`config.mk`:
```
export PLATFORM = ihp-sg13g2
export DESIGN_NAME = iddr_word_aligner
export DESIGN_NICKNAME = d
export VERILOG_FILES = /design/src/rtl/iddr_align_pkg.sv /design/src/rtl/iddr_gearbox.sv /design/src/rtl/iddr_word_aligner.sv
export SDC_FILE = /design/constraint.sdc
export NUM_CORES = 1
export LEC_CHECK = 0
export BUFFER_PORTS_ARGS = -buffer_cell sg13g2_buf_2
export CAP_MARGIN = 20
export CELL_PAD_IN_SITES_DETAIL_PLACEMENT = 1
export CELL_PAD_IN_SITES_GLOBAL_PLACEMENT = 2
export CORE_ASPECT_RATIO = 1.25
export CORE_MARGIN = 30
export CORE_UTILIZATION = 45
export DETAILED_ROUTE_END_ITERATION = 16
export HOLD_SLACK_MARGIN = 0.02
export MAX_ROUTING_LAYER = Metal4
export PLACE_DENSITY = 0.86
export REMOVE_ABC_BUFFERS = 1
export SLEW_MARGIN = 20
export SYNTH_ARGS = -nofsm -noshare
export SYNTH_HDL_FRONTEND = slang
export SYNTH_HIERARCHICAL = 1
export SYNTH_SLANG_ARGS = --single-unit
```
`constraint.sdc`:
```
create_clock -name C -period 2.78 [get_ports C]
set_input_delay 0.139 -clock C [delete_from_list [all_inputs] [get_ports C]]
set_output_delay 0.139 -clock C [all_outputs]
set_load 0.01 [all_outputs]
```
`src/rtl/iddr_align_pkg.sv`:
```
// iddr_align_pkg: shared state encoding and width helpers for the IDDR word aligner
package iddr_align_pkg;
  typedef enum logic [2:0] {IDLE, HUNT, SETTLE, VERIFY, LOCK, FAIL} state_e;
  localparam int MC_W = 8;
  function automatic int sp_w(input int w);
    return (w > 1) ? $clog2(w) : 1;
  endfunction
endpackage

```
`src/rtl/iddr_gearbox.sv`:
```
// iddr_gearbox: collects IDDR bit pairs into a 2-word window and strobes a word candidate
module iddr_gearbox
  import iddr_align_pkg::*;
#(
  parameter int WORD_W = 8
) (
  input  logic                      clk_i,
  input  logic                      rst_i,
  input  logic                      q1_i,
  input  logic                      q2_i,
  input  logic [sp_w(WORD_W)-1:0]   slip_pos_i,
  output logic [WORD_W-1:0]         cand_o,
  output logic                      stb_o
);
  localparam int PHW = sp_w(WORD_W / 2);
  localparam logic [PHW-1:0] PH_END = PHW'(WORD_W / 2 - 1);
  logic [2*WORD_W-1:0] sr_q;
  logic [PHW-1:0]      ph_q;
  assign stb_o  = ph_q == PH_END;
  assign cand_o = sr_q[slip_pos_i +: WORD_W];
  // shift in Q1 (older) then Q2 every cycle and count pairs per word
  always_ff @(posedge clk_i) begin
    if (rst_i) begin
      sr_q <= '0;
      ph_q <= '0;
    end else begin
      sr_q <= {sr_q[2*WORD_W-3:0], q1_i, q2_i};
      ph_q <= stb_o ? '0 : ph_q + 1'b1;
    end
  end
endmodule

```
`src/rtl/iddr_word_aligner.sv`:
```
// iddr_word_aligner: IDDR training/bit-slip aligner; IDDR_ALIGN_SLIPCNT_EN adds SLIP_TOTAL
module iddr_word_aligner
  import iddr_align_pkg::*;
#(
  parameter int          WORD_W    = 8,
  parameter logic [15:0] TRAIN_PAT = 16'hB8,
  parameter int          LOCK_CNT  = 16,
  parameter int          SLIP_WAIT = 2
) (
  input  logic                      C,
  input  logic                      R,
  input  logic                      Q1,
  input  logic                      Q2,
  input  logic                      TRAIN,
  output logic [WORD_W-1:0]         WORD,
  output logic                      WORD_VLD,
  output logic                      LOCKED,
  output logic                      ERR,
`ifdef IDDR_ALIGN_SLIPCNT_EN
  output logic [15:0]               SLIP_TOTAL,
`endif
  output logic [sp_w(WORD_W)-1:0]   SLIP_POS
);
  localparam int SPW = sp_w(WORD_W);
  localparam int SWW = SPW + 1;
  localparam logic [SPW-1:0]  SP_MAX = SPW'(WORD_W - 1);
  localparam logic [SWW-1:0]  SW_END = SWW'(WORD_W);
  localparam logic [MC_W-1:0] MC_END = MC_W'(LOCK_CNT);
  localparam logic [2:0]      WT_END = 3'(SLIP_WAIT);
  state_e              st_q;
  logic [WORD_W-1:0]   cand, word_q;
  logic                stb, match, slip, vld_q, lock_q, err_q;
  logic [SPW-1:0]      sp_q, sp_d;
  logic [SWW-1:0]      sw_q, sw_d;
  logic [MC_W-1:0]     mc_q, mc_d;
  logic [2:0]          wc_q;
  iddr_gearbox #(.WORD_W(WORD_W)) u_gearbox (
    .clk_i      (C),
    .rst_i      (R),
    .q1_i       (Q1),
    .q2_i       (Q2),
    .slip_pos_i (sp_q),
    .cand_o     (cand),
    .stb_o      (stb)
  );
  // a slip happens on a strobed mismatch while hunting or verifying, unless TRAIN overrides it
  always_comb begin
    match = cand == TRAIN_PAT[WORD_W-1:0];
    slip  = stb && !TRAIN && (st_q == HUNT || st_q == VERIFY) && !match;
    sp_d  = (sp_q == SP_MAX) ? '0 : sp_q + 1'b1;
    sw_d  = sw_q + 1'b1;
    mc_d  = mc_q + 1'b1;
  end
  // training FSM with registered word/strobe/lock/error outputs; TRAIN beats any strobe
  always_ff @(posedge C) begin
    if (R) begin
      st_q   <= IDLE;
      sp_q   <= '0;
      sw_q   <= '0;
      mc_q   <= '0;
      wc_q   <= '0;
      word_q <= '0;
      vld_q  <= 1'b0;
      lock_q <= 1'b0;
      err_q  <= 1'b0;
    end else begin
      vld_q <= stb;
      if (stb) word_q <= cand;
      if (TRAIN) begin
        st_q   <= HUNT;
        sw_q   <= '0;
        mc_q   <= '0;
        wc_q   <= '0;
        lock_q <= 1'b0;
        err_q  <= 1'b0;
      end else if (slip) begin
        sp_q  <= sp_d;
        sw_q  <= sw_d;
        mc_q  <= '0;
        wc_q  <= '0;
        st_q  <= (sw_d == SW_END) ? FAIL : SETTLE;
        err_q <= sw_d == SW_END;
      end else if (stb && (st_q == HUNT || st_q == VERIFY)) begin
        mc_q   <= mc_d;
        st_q   <= (mc_d == MC_END) ? LOCK : VERIFY;
        lock_q <= mc_d == MC_END;
      end else if (stb && st_q == SETTLE) begin
        wc_q <= (wc_q == WT_END) ? '0 : wc_q + 1'b1;
        st_q <= (wc_q == WT_END) ? HUNT : SETTLE;
      end
    end
  end
`ifdef IDDR_ALIGN_SLIPCNT_EN
  logic [15:0] tot_q;
  // lifetime slip count, saturating, survives TRAIN
  always_ff @(posedge C) begin
    if (R) tot_q <= '0;
    else if (slip && tot_q != 16'hFFFF) tot_q <= tot_q + 1'b1;
  end
  assign SLIP_TOTAL = tot_q;
`endif
  assign WORD     = word_q;
  assign WORD_VLD = vld_q;
  assign LOCKED   = lock_q;
  assign ERR      = err_q;
  assign SLIP_POS = sp_q;
endmodule

```
==> reports/metrics.yaml, run 1 <==
outcome:
  status: "complete, no violations"
clock_network:
  post_cts_resized: 0
  post-cts-setup-buffers: 0
  cts_made_buffers: 9
  clk_latency_ns: 0.24
  htreeDepth: 3
  cts_buffer_depth: 2
  cts_sinks: 49
  path_clk_slew_ns: 0.05
  cts_root_buffer: "buf_4"
  postCtsHoldBufs: 0
  cts_tree: "done"
worst_setup_path:
  arrival_ns: 2.01
  timing_worst_setup_path_type: "reg2reg"
  crit_slowest_cell: "nand4_1"
  cpPeakStageDelay_ns: 0.26
  cpMostUsedCell: "buf_1"
  cp-end-kind: "register"
  crit_path_start_kind: "register"
  regToRegEndpoint: "wc_q[1]"
  crit_fanout: 8
  r2r_slack_ns: 0.88
  critPathRequiredTime_ns: 2.89
  r2r_cells: 10
  worstReg2RegStart: "SLIP_POS[0]"
  path_cells: "buf_1, buf_1, mux2_2, a22oi_1, nand2_1, nor2b_1, nand4_1, a21o_1, buf_1, a21oi_1"
die:
  dieHeight_um: 173.1
  die_area_mm2: 0.02605
  core_mm2: 0.009892
  num_io_pins: 19
  tap_cells: 0
  chipWidth_um: 150.5
  rows: 29
  start_util_pct: 46.57
routing:
  wl_per_cell_um: 21.36
  drt_iter0_drc: 78
  routed_wl_um: 7178
  remaining_drc_errors: 0
  vias: 1807
  drt-pass1-iter-count: 4
  ant_nets: 0
  viasPerCell: 5.378
synthesis:
  synth_most_common_cell: "dfrbpq_1"
  synth_area_mm2: 0.004607
  synth_cell_types: 35
  yosysTopAreaCell: "dfrbpq_1"
  seq_area_frac_synth_pct: 52.11
  synth_warnings: 4
  syn_inst: 253
  yosysTopAreaCellShare_pct: 52.11
  synth_area_leaders: "dfrbpq_1 52%, nor2b_1 5.5%, mux2_1 4.7%"
  synth_common_cells: "49 x dfrbpq_1, 28 x nor2b_1, 24 x nor2_1, 20 x nand2_1, 16 x a22oi_1"
  ys_seq_elements: 49
  postSynthAreaPerCell_um2: 18.21
  synthFlopType: "dfrbpq_1"
final_layout:
  drive_gt1_share_pct: 12.20
  nets: 336
  area_growth_pct: 12.49
  diodes: 0
  final_cell_count_no_fill: 336
  fill_cells: 680
  utilization_pct: 52.38
timing:
  finalCriticalPeriod_ns: 1.905
  maxSlewViolCount: 0
  relSlewSlack_pct: 86.41
  rsz0062_at_grt: "no"
  max_freq_mhz: 525.1
  tightestPinTransition_ns: 0.3409
  hold_viol: 0
  finalCritPeriodShare_pct: 68.51
  drv_fanout: 0
  tns_ns: 0
  setup_violations: 0
  fin_skew_ns: 0.009603
pwr:
  p_leak_uw: 0.2806
  powerDensity_mw_per_mm2: 249.7
  vdd_drop_max_mv: 1.429
place:
  dp_hpwl_um: 5710
  gp_congestion: 0.6027
  place_inst: 320
  portBuffers: 18
grt:
  antenna_found_initial: 0
  grt_pass1_wl_um: 11920
  grtUsageTotal_pct: 5.540
  overflow: 0
  grt_pass1_vias: 2006
  grt_max_degree: 9
min_path:
  min_to: "u_gearbox/sr_q[1]"
  min_path_cells: 2
  hp-start: "Q1"
  min_path_type: "in2reg"
run:
  maxCapViolations: 0
-- final cells by class --
| class | count | area [µm²] | area share (%) |
|---|---|---|---|
| Inverter | 3 | 16.33 | 0.3151 |
| Timing Repair Buffer | 32 | 264.9 | 5.112 |
| Multi-Input combinational cell | 187 | 1976 | 38.13 |
| Tie cell | 49 | 355.6 | 6.863 |
| Clock inverter | 7 | 38.10 | 0.7353 |
| Sequential cell | 49 | 2400 | 46.32 |
| Clock buffer | 9 | 130.6 | 2.521 |
-- worst max path at each step --
stage	end	slack, ns	cells after the start	startpoint
6_report	wc_q[1]	0.88	10	SLIP_POS[0]
3_5_place_dp	mc_q[3]	0.86	10	SLIP_POS[0]
2_1_floorplan	mc_q[1]	1.04	7	SLIP_POS[0]
4_1_cts	mc_q[3]	0.84	10	SLIP_POS[0]
3_3_place_gp	wc_q[1]	0.91	10	SLIP_POS[0]
5_1_grt	wc_q[1]	0.70	10	SLIP_POS[0]
-- cell families after synthesis --
group,share of synthesized area (%)
DFF,52.11
muxes,7.327
AOI/OAI and AO/OA,8.495
xor gates and xnor gates,5.042
other,0.3151
and+or+nand+nor,22.02
buffers and inverters,4.688
-- per-stage QoR --
| step | power (µW) | setup WS (ns) | hold slack [ns] | area [µm²] |
|---|---|---|---|---|
| after floorplan | 1007 | 1.039 | 0.1917 | 4748 |
| after global placement | 1023 | 0.9052 | 0.2667 | 5013 |
| after detailed placement | 1024 | 0.8615 | 0.2657 | 5013 |
| after CTS | 1304 | 0.8406 | 0.04251 | 5182 |
| after global routing | 1332 | 0.6966 | 0.02871 | 5182 |
| final | 1294 | 0.8755 | 0.05226 | 5182 |
-- flip-flops by register name, summed over array words and instances, names as in the netlist --
signal          flops
ERR                 1
SLIP_POS            3
LOCKED              1
u_gearbox/sr_q     15
WORD_VLD            1
wc_q                3
st_q                3
sw_q                4
mc_q                8
WORD                8
u_gearbox/ph_q      2
-- cell usage in the layout (no fill, tap or decap), types with 14 or more instances in the layout --
cell type / netlist / final
tiehi: 2 / 49
buf_1: 4 / 14
nor2b_1: 28 / 28
a22oi_1: 16 / 16
nor2_1: 24 / 24
a21oi_1: 14 / 14
nand2_1: 20 / 20
dfrbpq_1: 49 / 49
buf_2: 3 / 18
-- report_power, final --
group	switching, µW	internal (µW)	total [µW]
registers	4.37	961	965
logic	26.7	18.4	45.2
clock network	156	127	283
-- critical path: cells and delay by family (launching register included) --
| family | cells | cell delay, ns |
|---|---|---|
| multiplexers | 1 | 0.22 |
| flip-flops | 1 | 0.22 |
| AO/OA/AOI/OAI | 3 | 0.40 |
| AND/OR/NAND/NOR | 3 | 0.41 |
| buffers and inverters | 3 | 0.53 |
-- metal layers --
metal   GRT usage [%]  vias to the layer above  wire (µm)
Metal1              -                     1016          -
Metal2          10.53                      762       4031
Metal3          5.988                       29       3008
Metal4              0                        0        139
Metal5              -                        -          0
Power figures use the tool's default switching activity.
==> inputs of run 2 (changes only) <==
--- a/config.mk
+++ b/config.mk
@@ -5,17 +5,18 @@
 export SDC_FILE = /design/constraint.sdc
 export NUM_CORES = 1
 export LEC_CHECK = 0
+export ABC_AREA = 1
 export BUFFER_PORTS_ARGS = -buffer_cell sg13g2_buf_2
 export CAP_MARGIN = 20
 export CELL_PAD_IN_SITES_DETAIL_PLACEMENT = 1
 export CELL_PAD_IN_SITES_GLOBAL_PLACEMENT = 2
 export CORE_ASPECT_RATIO = 1.25
 export CORE_MARGIN = 30
-export CORE_UTILIZATION = 45
+export CORE_UTILIZATION = 40
 export DETAILED_ROUTE_END_ITERATION = 16
 export HOLD_SLACK_MARGIN = 0.02
 export MAX_ROUTING_LAYER = Metal4
-export PLACE_DENSITY = 0.86
+export PLACE_DENSITY = 0.81
 export REMOVE_ABC_BUFFERS = 1
 export SLEW_MARGIN = 20
 export SYNTH_ARGS = -nofsm -noshare
==> constraint.sdc (replaced) <==
create_clock -name C -period 2 [get_ports C]
set_input_delay 0.1 -clock C [delete_from_list [all_inputs] [get_ports C]]
set_output_delay 0.1 -clock C [all_outputs]
set_load 0.01 [all_outputs]
==> run 2 against run 1 <==
  * Final cell count is 18% higher
  * Flip-flop and latch count stayed put
  * Sequential share of layout area shrank 1.2 points
  * Combinational power increased by 67%
  * Register-to-register slack worse by 0.58 ns
  * Clock power up 43%
  * Via count rose by 13%
  * Count of clock-buffer cells in the layout stayed put
  * Final area grew 2.8%
  * Area after synthesis rose by 2.6%
  * Utilization fell by 7.0 points
==> reports/metrics.yaml, run 2 <==
routing:
  remaining_drc_errors: 0  # unchanged
  ant_nets: 0  # unchanged
  drt_iter0_drc: 69  # -12%
  drt-pass1-iter-count: 3  # -1
  wl_per_cell_um: 20.04  # -6.2%
  vias: 2033  # +13%
  routed_wl_um: 7936  # +11%
  viasPerCell: 5.134  # -4.5%
final_layout:
  nets: 396  # +18%
  drive_gt1_share_pct: 13.38  # +1.2 points
  largest_reg_flops: 15  # unchanged
  fin_area_mm2: 0.005325  # +2.8%
  area_growth_pct: 12.71
  final_cell_mix: "54 x nand2_1, 49 x tiehi, 48 x dfrbpq_1"
  final_common_cell: "nand2_1"
  fill_cells: 875  # +29%
  regMostFlops: "u_gearbox/sr_q"
  diodes: 0  # unchanged
place:
  gp_congestion: 0.5753  # -4.5%
  dp_hpwl_um: 6336  # +11%
  place_area_mm2: 0.005118  # +2.1%
  portBuffers: 18  # unchanged
grt:
  grt_pass1_vias: 2258  # +13%
  grt_max_degree: 9  # unchanged
  antenna_found_initial: 0  # unchanged
  overflow: 0  # unchanged
  grt_pass1_wl_um: 13240  # +11%
  grtUsageTotal_pct: 5.557  # +0.017 points
synthesis:
  synth_area_mm2: 0.004725  # +2.6%
  postSynthAreaPerCell_um2: 15.34  # -16%
  yosysTopAreaCellShare_pct: 50.81  # -1.3 points
  synth_most_common_cell: "nand2_1"
  synth_warnings: 4  # unchanged
  synth_area_leaders: "dfrbpq_1 51%, nand2_1 8.3%, nand3_1 6.7%"
  seq_area_frac_synth_pct: 50.81  # -1.3 points
  synthFlopType: "dfrbpq_1"
  synth_common_cells: "54 x nand2_1, 49 x dfrbpq_1, 35 x nand3_1, 28 x inv_1, 27 x nor2_1"
  synth_cell_types: 30  # -14%
  ys_seq_elements: 49  # unchanged
  yosysTopAreaCell: "dfrbpq_1"
  syn_inst: 308  # +22%
die:
  start_util_pct: 40.28  # -6.3 points
  rows: 32  # +10%
  chipWidth_um: 157.2  # +4.5%
  tap_cells: 0  # unchanged
  dieHeight_um: 181.5  # +4.8%
  num_io_pins: 19  # unchanged
  core_mm2: 0.01173  # +19%
  die_area_mm2: 0.02853  # +9.5%
worst_setup_path:
  cp-end-kind: "register"
  timing_worst_setup_path_type: "reg2reg"
  r2r_cells: 16  # +6
  path_cells: "inv_8, buf_1, nand2_1, nand3_1, nand3_1, nand2_1, inv_1, nand2_1, nor2_1, nand2_1, nand2_2, inv_1, nor2_1, inv_1, buf_1, nor3_1"
  endpoint: "mc_q[4]"
  crit_start: "SLIP_POS[0]"
  cpPeakStageDelay_ns: 0.26  # about the same
  crit_cells: 16  # +6
  crit_slowest_cell: "dfrbpq_2"
  arrival_ns: 1.81  # -0.20 ns
  crit_path_start_kind: "register"
  worstReg2RegStart: "SLIP_POS[0]"
  critPathRequiredTime_ns: 2.10  # -0.79 ns
  critPathTopFamily: "simple AND/OR/NAND/NOR gates"
  crit_fanout: 8  # unchanged
  cpMostUsedCell: "nand2_1"
  regToRegEndpoint: "mc_q[4]"
  cp_num_buf_inv: 6  # +3
  r2r_slack_ns: 0.29  # -0.58 ns
clock_network:
  cts_made_buffers: 9  # unchanged
  clk_latency_ns: 0.24  # about the same
  cts_buffer_depth: 2  # unchanged
  cts_root_buffer: "buf_4"
  cts_tree: "done"
  path_clk_slew_ns: 0.05  # about the same
  htreeDepth: 3  # unchanged
  cts_sinks: 49  # unchanged
  post-cts-setup-buffers: 0  # unchanged
timing:
  hold_viol: 0  # unchanged
  setup_violations: 0  # unchanged
  fin_skew_ns: 0.006015  # -0.003588 ns
  max_freq_mhz: 586.0  # +12%
  maxSlewViolCount: 0  # unchanged
  rsz0062_at_grt: "no"
  tns_ns: 0  # unchanged
  tightestPinTransition_ns: 0.2467  # -0.09421 ns
  drv_fanout: 0  # unchanged
  relSlewSlack_pct: 90.16  # +3.8 points
  finalCritPeriodShare_pct: 85.32  # +17 points
  finalCriticalPeriod_ns: 1.706  # -0.1980 ns
run:
  maxCapViolations: 0  # unchanged
min_path:
  min_path_type: "in2reg"
pwr:
  powerDensity_mw_per_mm2: 344.2  # +38%
  vdd_drop_max_mv: 4.301  # +200%
  p_leak_uw: 0.3754  # +34%
  totalPowerFinal_uw: 1833  # +42%
outcome:
  status: "complete, no violations"
## run 2: cell types whose count changed in the layout (fill, tap and decap cells not counted), moves of 7 or more
cell	change
mux2_1	-12
nor3_1	+14
inv_1	+24
a22oi_1	-16
xor2_1	-12
nand2_1	+34
nand3_1	+28
nand2_2	+10
o21ai_1	+7
## run 2: tightest hold or removal path: cells and delay by family
family / cells / cell delay [ns]
simple gates: 1 / 0.06
compound gates: 2 / 0.08
buf+inv: 1 / 0.08
## run 2: worst min path at each step
stage,startpoint,cells past startpoint,slack [ns],end
after global placement,Q1,2,0.25,u_gearbox/sr_q[1]
after global routing,TRAIN,4,0.09,st_q[1]
after CTS,TRAIN,4,0.1,st_q[1]
after detailed placement,Q1,2,0.25,u_gearbox/sr_q[1]
final,TRAIN,4,0.11,st_q[1]
after floorplan,R,1,0.15,u_gearbox/sr_q[0]
## run 2: per-layer routing
layer / vias to the layer above / track usage [%] / routed length, µm
Metal4: 0 / 0 / 8
Metal5: - / - / 0
Metal3: 2 / 6.425 / 3536
Metal1: 1146 / - / -
Metal2: 885 / 10.03 / 4391
## run 2: per-stage QoR
step | hold WS (ns) | setup slack, ns | instances | util, %
2_1_floorplan | 0.1528 | 0.5021 | 346 | -
3_3_place_gp | 0.2545 | 0.2494 | 378 | 43.64
3_5_place_dp | 0.2544 | 0.1982 | 378 | 43.64
4_1_cts | 0.09696 | 0.1682 | 396 | 45.36
5_1_grt | 0.09463 | 0.003788 | 396 | 45.41
6_report | 0.1070 | 0.2935 | 396 | 45.41
## run 2: timing repair
action / CTS / global route
endpoints found under the setup margin: 0 / 7
hold endpoints to repair: 2 / 0
gates resized for setup: 0 / 3
hold buffers: 2 / 0
## run 2: cell families (layout without fill, tap and decap cells)
kind of cell | count (synthesis) | after routing | share of synthesized area [%]
simple gates | 182 | 182 | 33.14
flops | 49 | 49 | 50.81
buf+inv | 42 | 83 | 8.871
compound gates | 29 | 29 | 5.645
xor+xnor | 4 | 4 | 1.229
other cells | 2 | 49 | 0.3072
## run 2: cell type report
class	instances	area, µm²	area share [%]
tie	49	355.6	6.678
timing repair buffer	34	299.4	5.622
inverter	33	208.7	3.918
sequential	49	2402	45.11
clock inverter	7	38.10	0.7155
clock buffer	9	130.6	2.453
multi-input combinational	215	1891	35.50
## run 2: where the power goes
part	switching, µW	internal [µW]
combinational	48.6	26.7
clock	227	177
sequential	8.63	1350
==> inputs of run 3 (changes only) <==
--- a/config.mk
+++ b/config.mk
@@ -8,15 +8,13 @@
 export ABC_AREA = 1
 export BUFFER_PORTS_ARGS = -buffer_cell sg13g2_buf_2
 export CAP_MARGIN = 20
-export CELL_PAD_IN_SITES_DETAIL_PLACEMENT = 1
-export CELL_PAD_IN_SITES_GLOBAL_PLACEMENT = 2
 export CORE_ASPECT_RATIO = 1.25
 export CORE_MARGIN = 30
-export CORE_UTILIZATION = 40
+export CORE_UTILIZATION = 55
 export DETAILED_ROUTE_END_ITERATION = 16
 export HOLD_SLACK_MARGIN = 0.02
 export MAX_ROUTING_LAYER = Metal4
-export PLACE_DENSITY = 0.81
+export PLACE_DENSITY = 0.75
 export REMOVE_ABC_BUFFERS = 1
 export SLEW_MARGIN = 20
 export SYNTH_ARGS = -nofsm -noshare
==> run 3 against run 2 <==
  * First-iteration DRC count is 49% higher
  * Clock skew hardly changed
  * Clock power is 3% lower
  * Sequential share of layout area hardly changed
  * Critical path type unchanged
  * Largest power group unchanged
  * Sequential power hardly changed
  * Critical endpoint is now wc_q[0]
  * Via count is 0.84% higher
  * Global-route usage is 0.63 points higher
==> reports/metrics.yaml, run 3 (same netlist as run 2, synthesis figures left out) <==
pwr:
  powerDensity_mw_per_mm2: 341.5  # -0.79%
  power_frac_comb_pct: 4.1  # about the same
  vdd_drop_max_mv: 4.194  # -2.5%
  p_sw_uw: 270.1  # -4.9%
  switching_share_pct: 14.85  # -0.65 points
  sequentialPowerShare_pct: 74.5  # +0.6 points
  intPower_uw: 1549  # about the same
  power_frac_clock_pct: 21.4  # -0.6 points
  p_leak_uw: 0.2060  # -45%
clock_network:
  post_cts_resized: 0  # unchanged
  cts_root_buffer: "buf_4"
  cts_made_buffers: 9  # unchanged
  path_clk_slew_ns: 0.05  # about the same
  clk_latency_ns: 0.23  # about the same
  cts_sinks: 49  # unchanged
  htreeDepth: 3  # unchanged
  cts_buffer_depth: 2  # unchanged
  cts_tree: "done"
final_layout:
  nets: 397  # +0.25%
  fin_area_mm2: 0.005327  # about the same
  regMostFlops: "u_gearbox/sr_q"
  largest_reg_flops: 15  # unchanged
  final_cell_mix: "54 x nand2_1, 49 x dfrbpq_1, 49 x tiehi"
  diodes: 0  # unchanged
  area_growth_pct: 12.75  # about the same
  drive_gt1_share_pct: 12.59  # -0.79 points
  final_cell_count_no_fill: 397  # +0.25%
  final_common_cell: "nand2_1"
timing:
  tightestPinTransition_ns: 0.2630  # +0.01639 ns
  finalCriticalPeriod_ns: 1.704  # -0.002434 ns
  max_freq_mhz: 586.8  # +0.14%
  hold_viol: 0  # unchanged
  tns_ns: 0  # unchanged
  setup_violations: 0  # unchanged
  drv_fanout: 0  # unchanged
  rsz0062_at_grt: "no"
  finalCritPeriodShare_pct: 85.20  # -0.12 points
  relSlewSlack_pct: 89.51  # -0.65 points
  maxSlewViolCount: 0  # unchanged
  timing.hold.ws_ns: 0.08354  # -0.02341 ns
  fin_skew_ns: 0.005519  # -0.0004958 ns
worst_setup_path:
  crit_start: "SLIP_POS[0]"
  regToRegEndpoint: "wc_q[0]"
  cpPeakStageDelay_ns: 0.26  # about the same
  arrival_ns: 1.79  # -0.02 ns
  crit_slowest_cell: "dfrbpq_1"
  r2r_slack_ns: 0.30  # about the same
  timing_worst_setup_path_type: "reg2reg"
  cp-end-kind: "register"
  r2r_cells: 14  # -2
  path_cells: "buf_1, nand2_1, nand3_1, nand3_1, nand2_1, nand2_1, nor2_1, nand2_1, nand2_2, inv_1, nor2_1, inv_1, buf_1, nor4_1"
  cpMostUsedCell: "nand2_1"
  crit_fanout: 8  # unchanged
  crit_path_start_kind: "register"
  critPathRequiredTime_ns: 2.09  # about the same
  worstReg2RegStart: "SLIP_POS[0]"
die:
  die_area_mm2: 0.02338  # -18%
  core_mm2: 0.008426  # -28%
  chipWidth_um: 142.9  # -9.1%
  rows: 27  # -16%
  start_util_pct: 56.07  # +16 points
  num_io_pins: 19  # unchanged
  dieHeight_um: 163.6  # -9.9%
  tap_cells: 0  # unchanged
place:
  gp_congestion: 0.5928  # +3.0%
  place_area_mm2: 0.005126  # +0.14%
  portBuffers: 18  # unchanged
  place_inst: 379  # +0.26%
  dp_hpwl_um: 5716  # -9.8%
grt:
  antenna_found_initial: 0  # unchanged
  overflow: 0  # unchanged
  grtUsageTotal_pct: 6.188  # +0.63 points
  grt_pass1_wl_um: 11840  # -11%
  grt_pass1_vias: 2117  # -6.2%
  grt_max_degree: 9  # unchanged
routing:
  vias: 2050  # +0.84%
  drt-pass1-iter-count: 4  # +1
  drt_iter0_drc: 103  # +49%
  routed_wl_um: 7143  # -10%
  wl_per_cell_um: 17.99  # -10%
  viasPerCell: 5.164  # +0.58%
  ant_nets: 0  # unchanged
  remaining_drc_errors: 0  # unchanged
min_path:
  min_path_type: "in2reg"
  min_path_cells: 4  # unchanged
  min_to: "st_q[1]"
  hp-start: "R"
run:
  maxCapViolations: 0  # unchanged
outcome:
  status: "complete, no violations"
run 3: worst max path at each step:
stage,cells past startpoint,end
after floorplan,16,wc_q[0]
after global placement,14,mc_q[5]
after detailed placement,14,mc_q[5]
after CTS,14,mc_q[5]
after global routing,14,wc_q[0]
final,14,wc_q[0]
run 3: layout make-up:
cell class / count / area, µm²
Fill cell: 473 / 3099
Sequential cell: 49 / 2400
Multi-Input combinational cell: 215 / 1891
Tie cell: 49 / 355.6
Timing Repair Buffer: 35 / 304.8
Inverter: 33 / 206.8
Clock buffer: 9 / 130.6
Clock inverter: 7 / 38.10
run 3: critical path: cells and delay by family (launching register included):
| family | cells | cell delay [ns] |
|---|---|---|
| flip-flops | 1 | 0.26 |
| AND/OR/NAND/NOR | 10 | 0.84 |
| buffers and inverters | 4 | 0.47 |
run 3: metal layers:
layer   wire length (µm)  share of wire, %  up-vias  track usage (%)
Metal2              3831                54      861            11.60
Metal3              3116                44       38            6.796
Metal1                 -                 -     1151                -
Metal4               195               2.7        0                0
Metal5                 0                 0        -                -
run 3: repair_timing:
action / 4_1_cts / 5_1_grt
endpoints found under the hold margin: 2 / 0
setup buffers: 0 / 0
hold buffers: 2 / 0
run 3: power groups by stage:
stage          combinational, µW  sequential [µW]  clock [µW]
2_1_floorplan               42.2             1370           0
3_3_place_gp                71.6             1370           0
3_5_place_dp                71.8             1370           0
4_1_cts                     74.5             1350         407
5_1_grt                     86.3             1350         439
6_report                    75.1             1350         390
run 3: metrics by stage:
stage,worst slack (ns),total power [µW],utilization [%]
floorplan,0.5021,1415,-
global placement,0.3318,1444,60.83
detailed placement,0.3028,1445,60.83
CTS,0.2803,1836,63.22
global route,0.01756,1879,63.22
finish,0.2960,1819,63.22
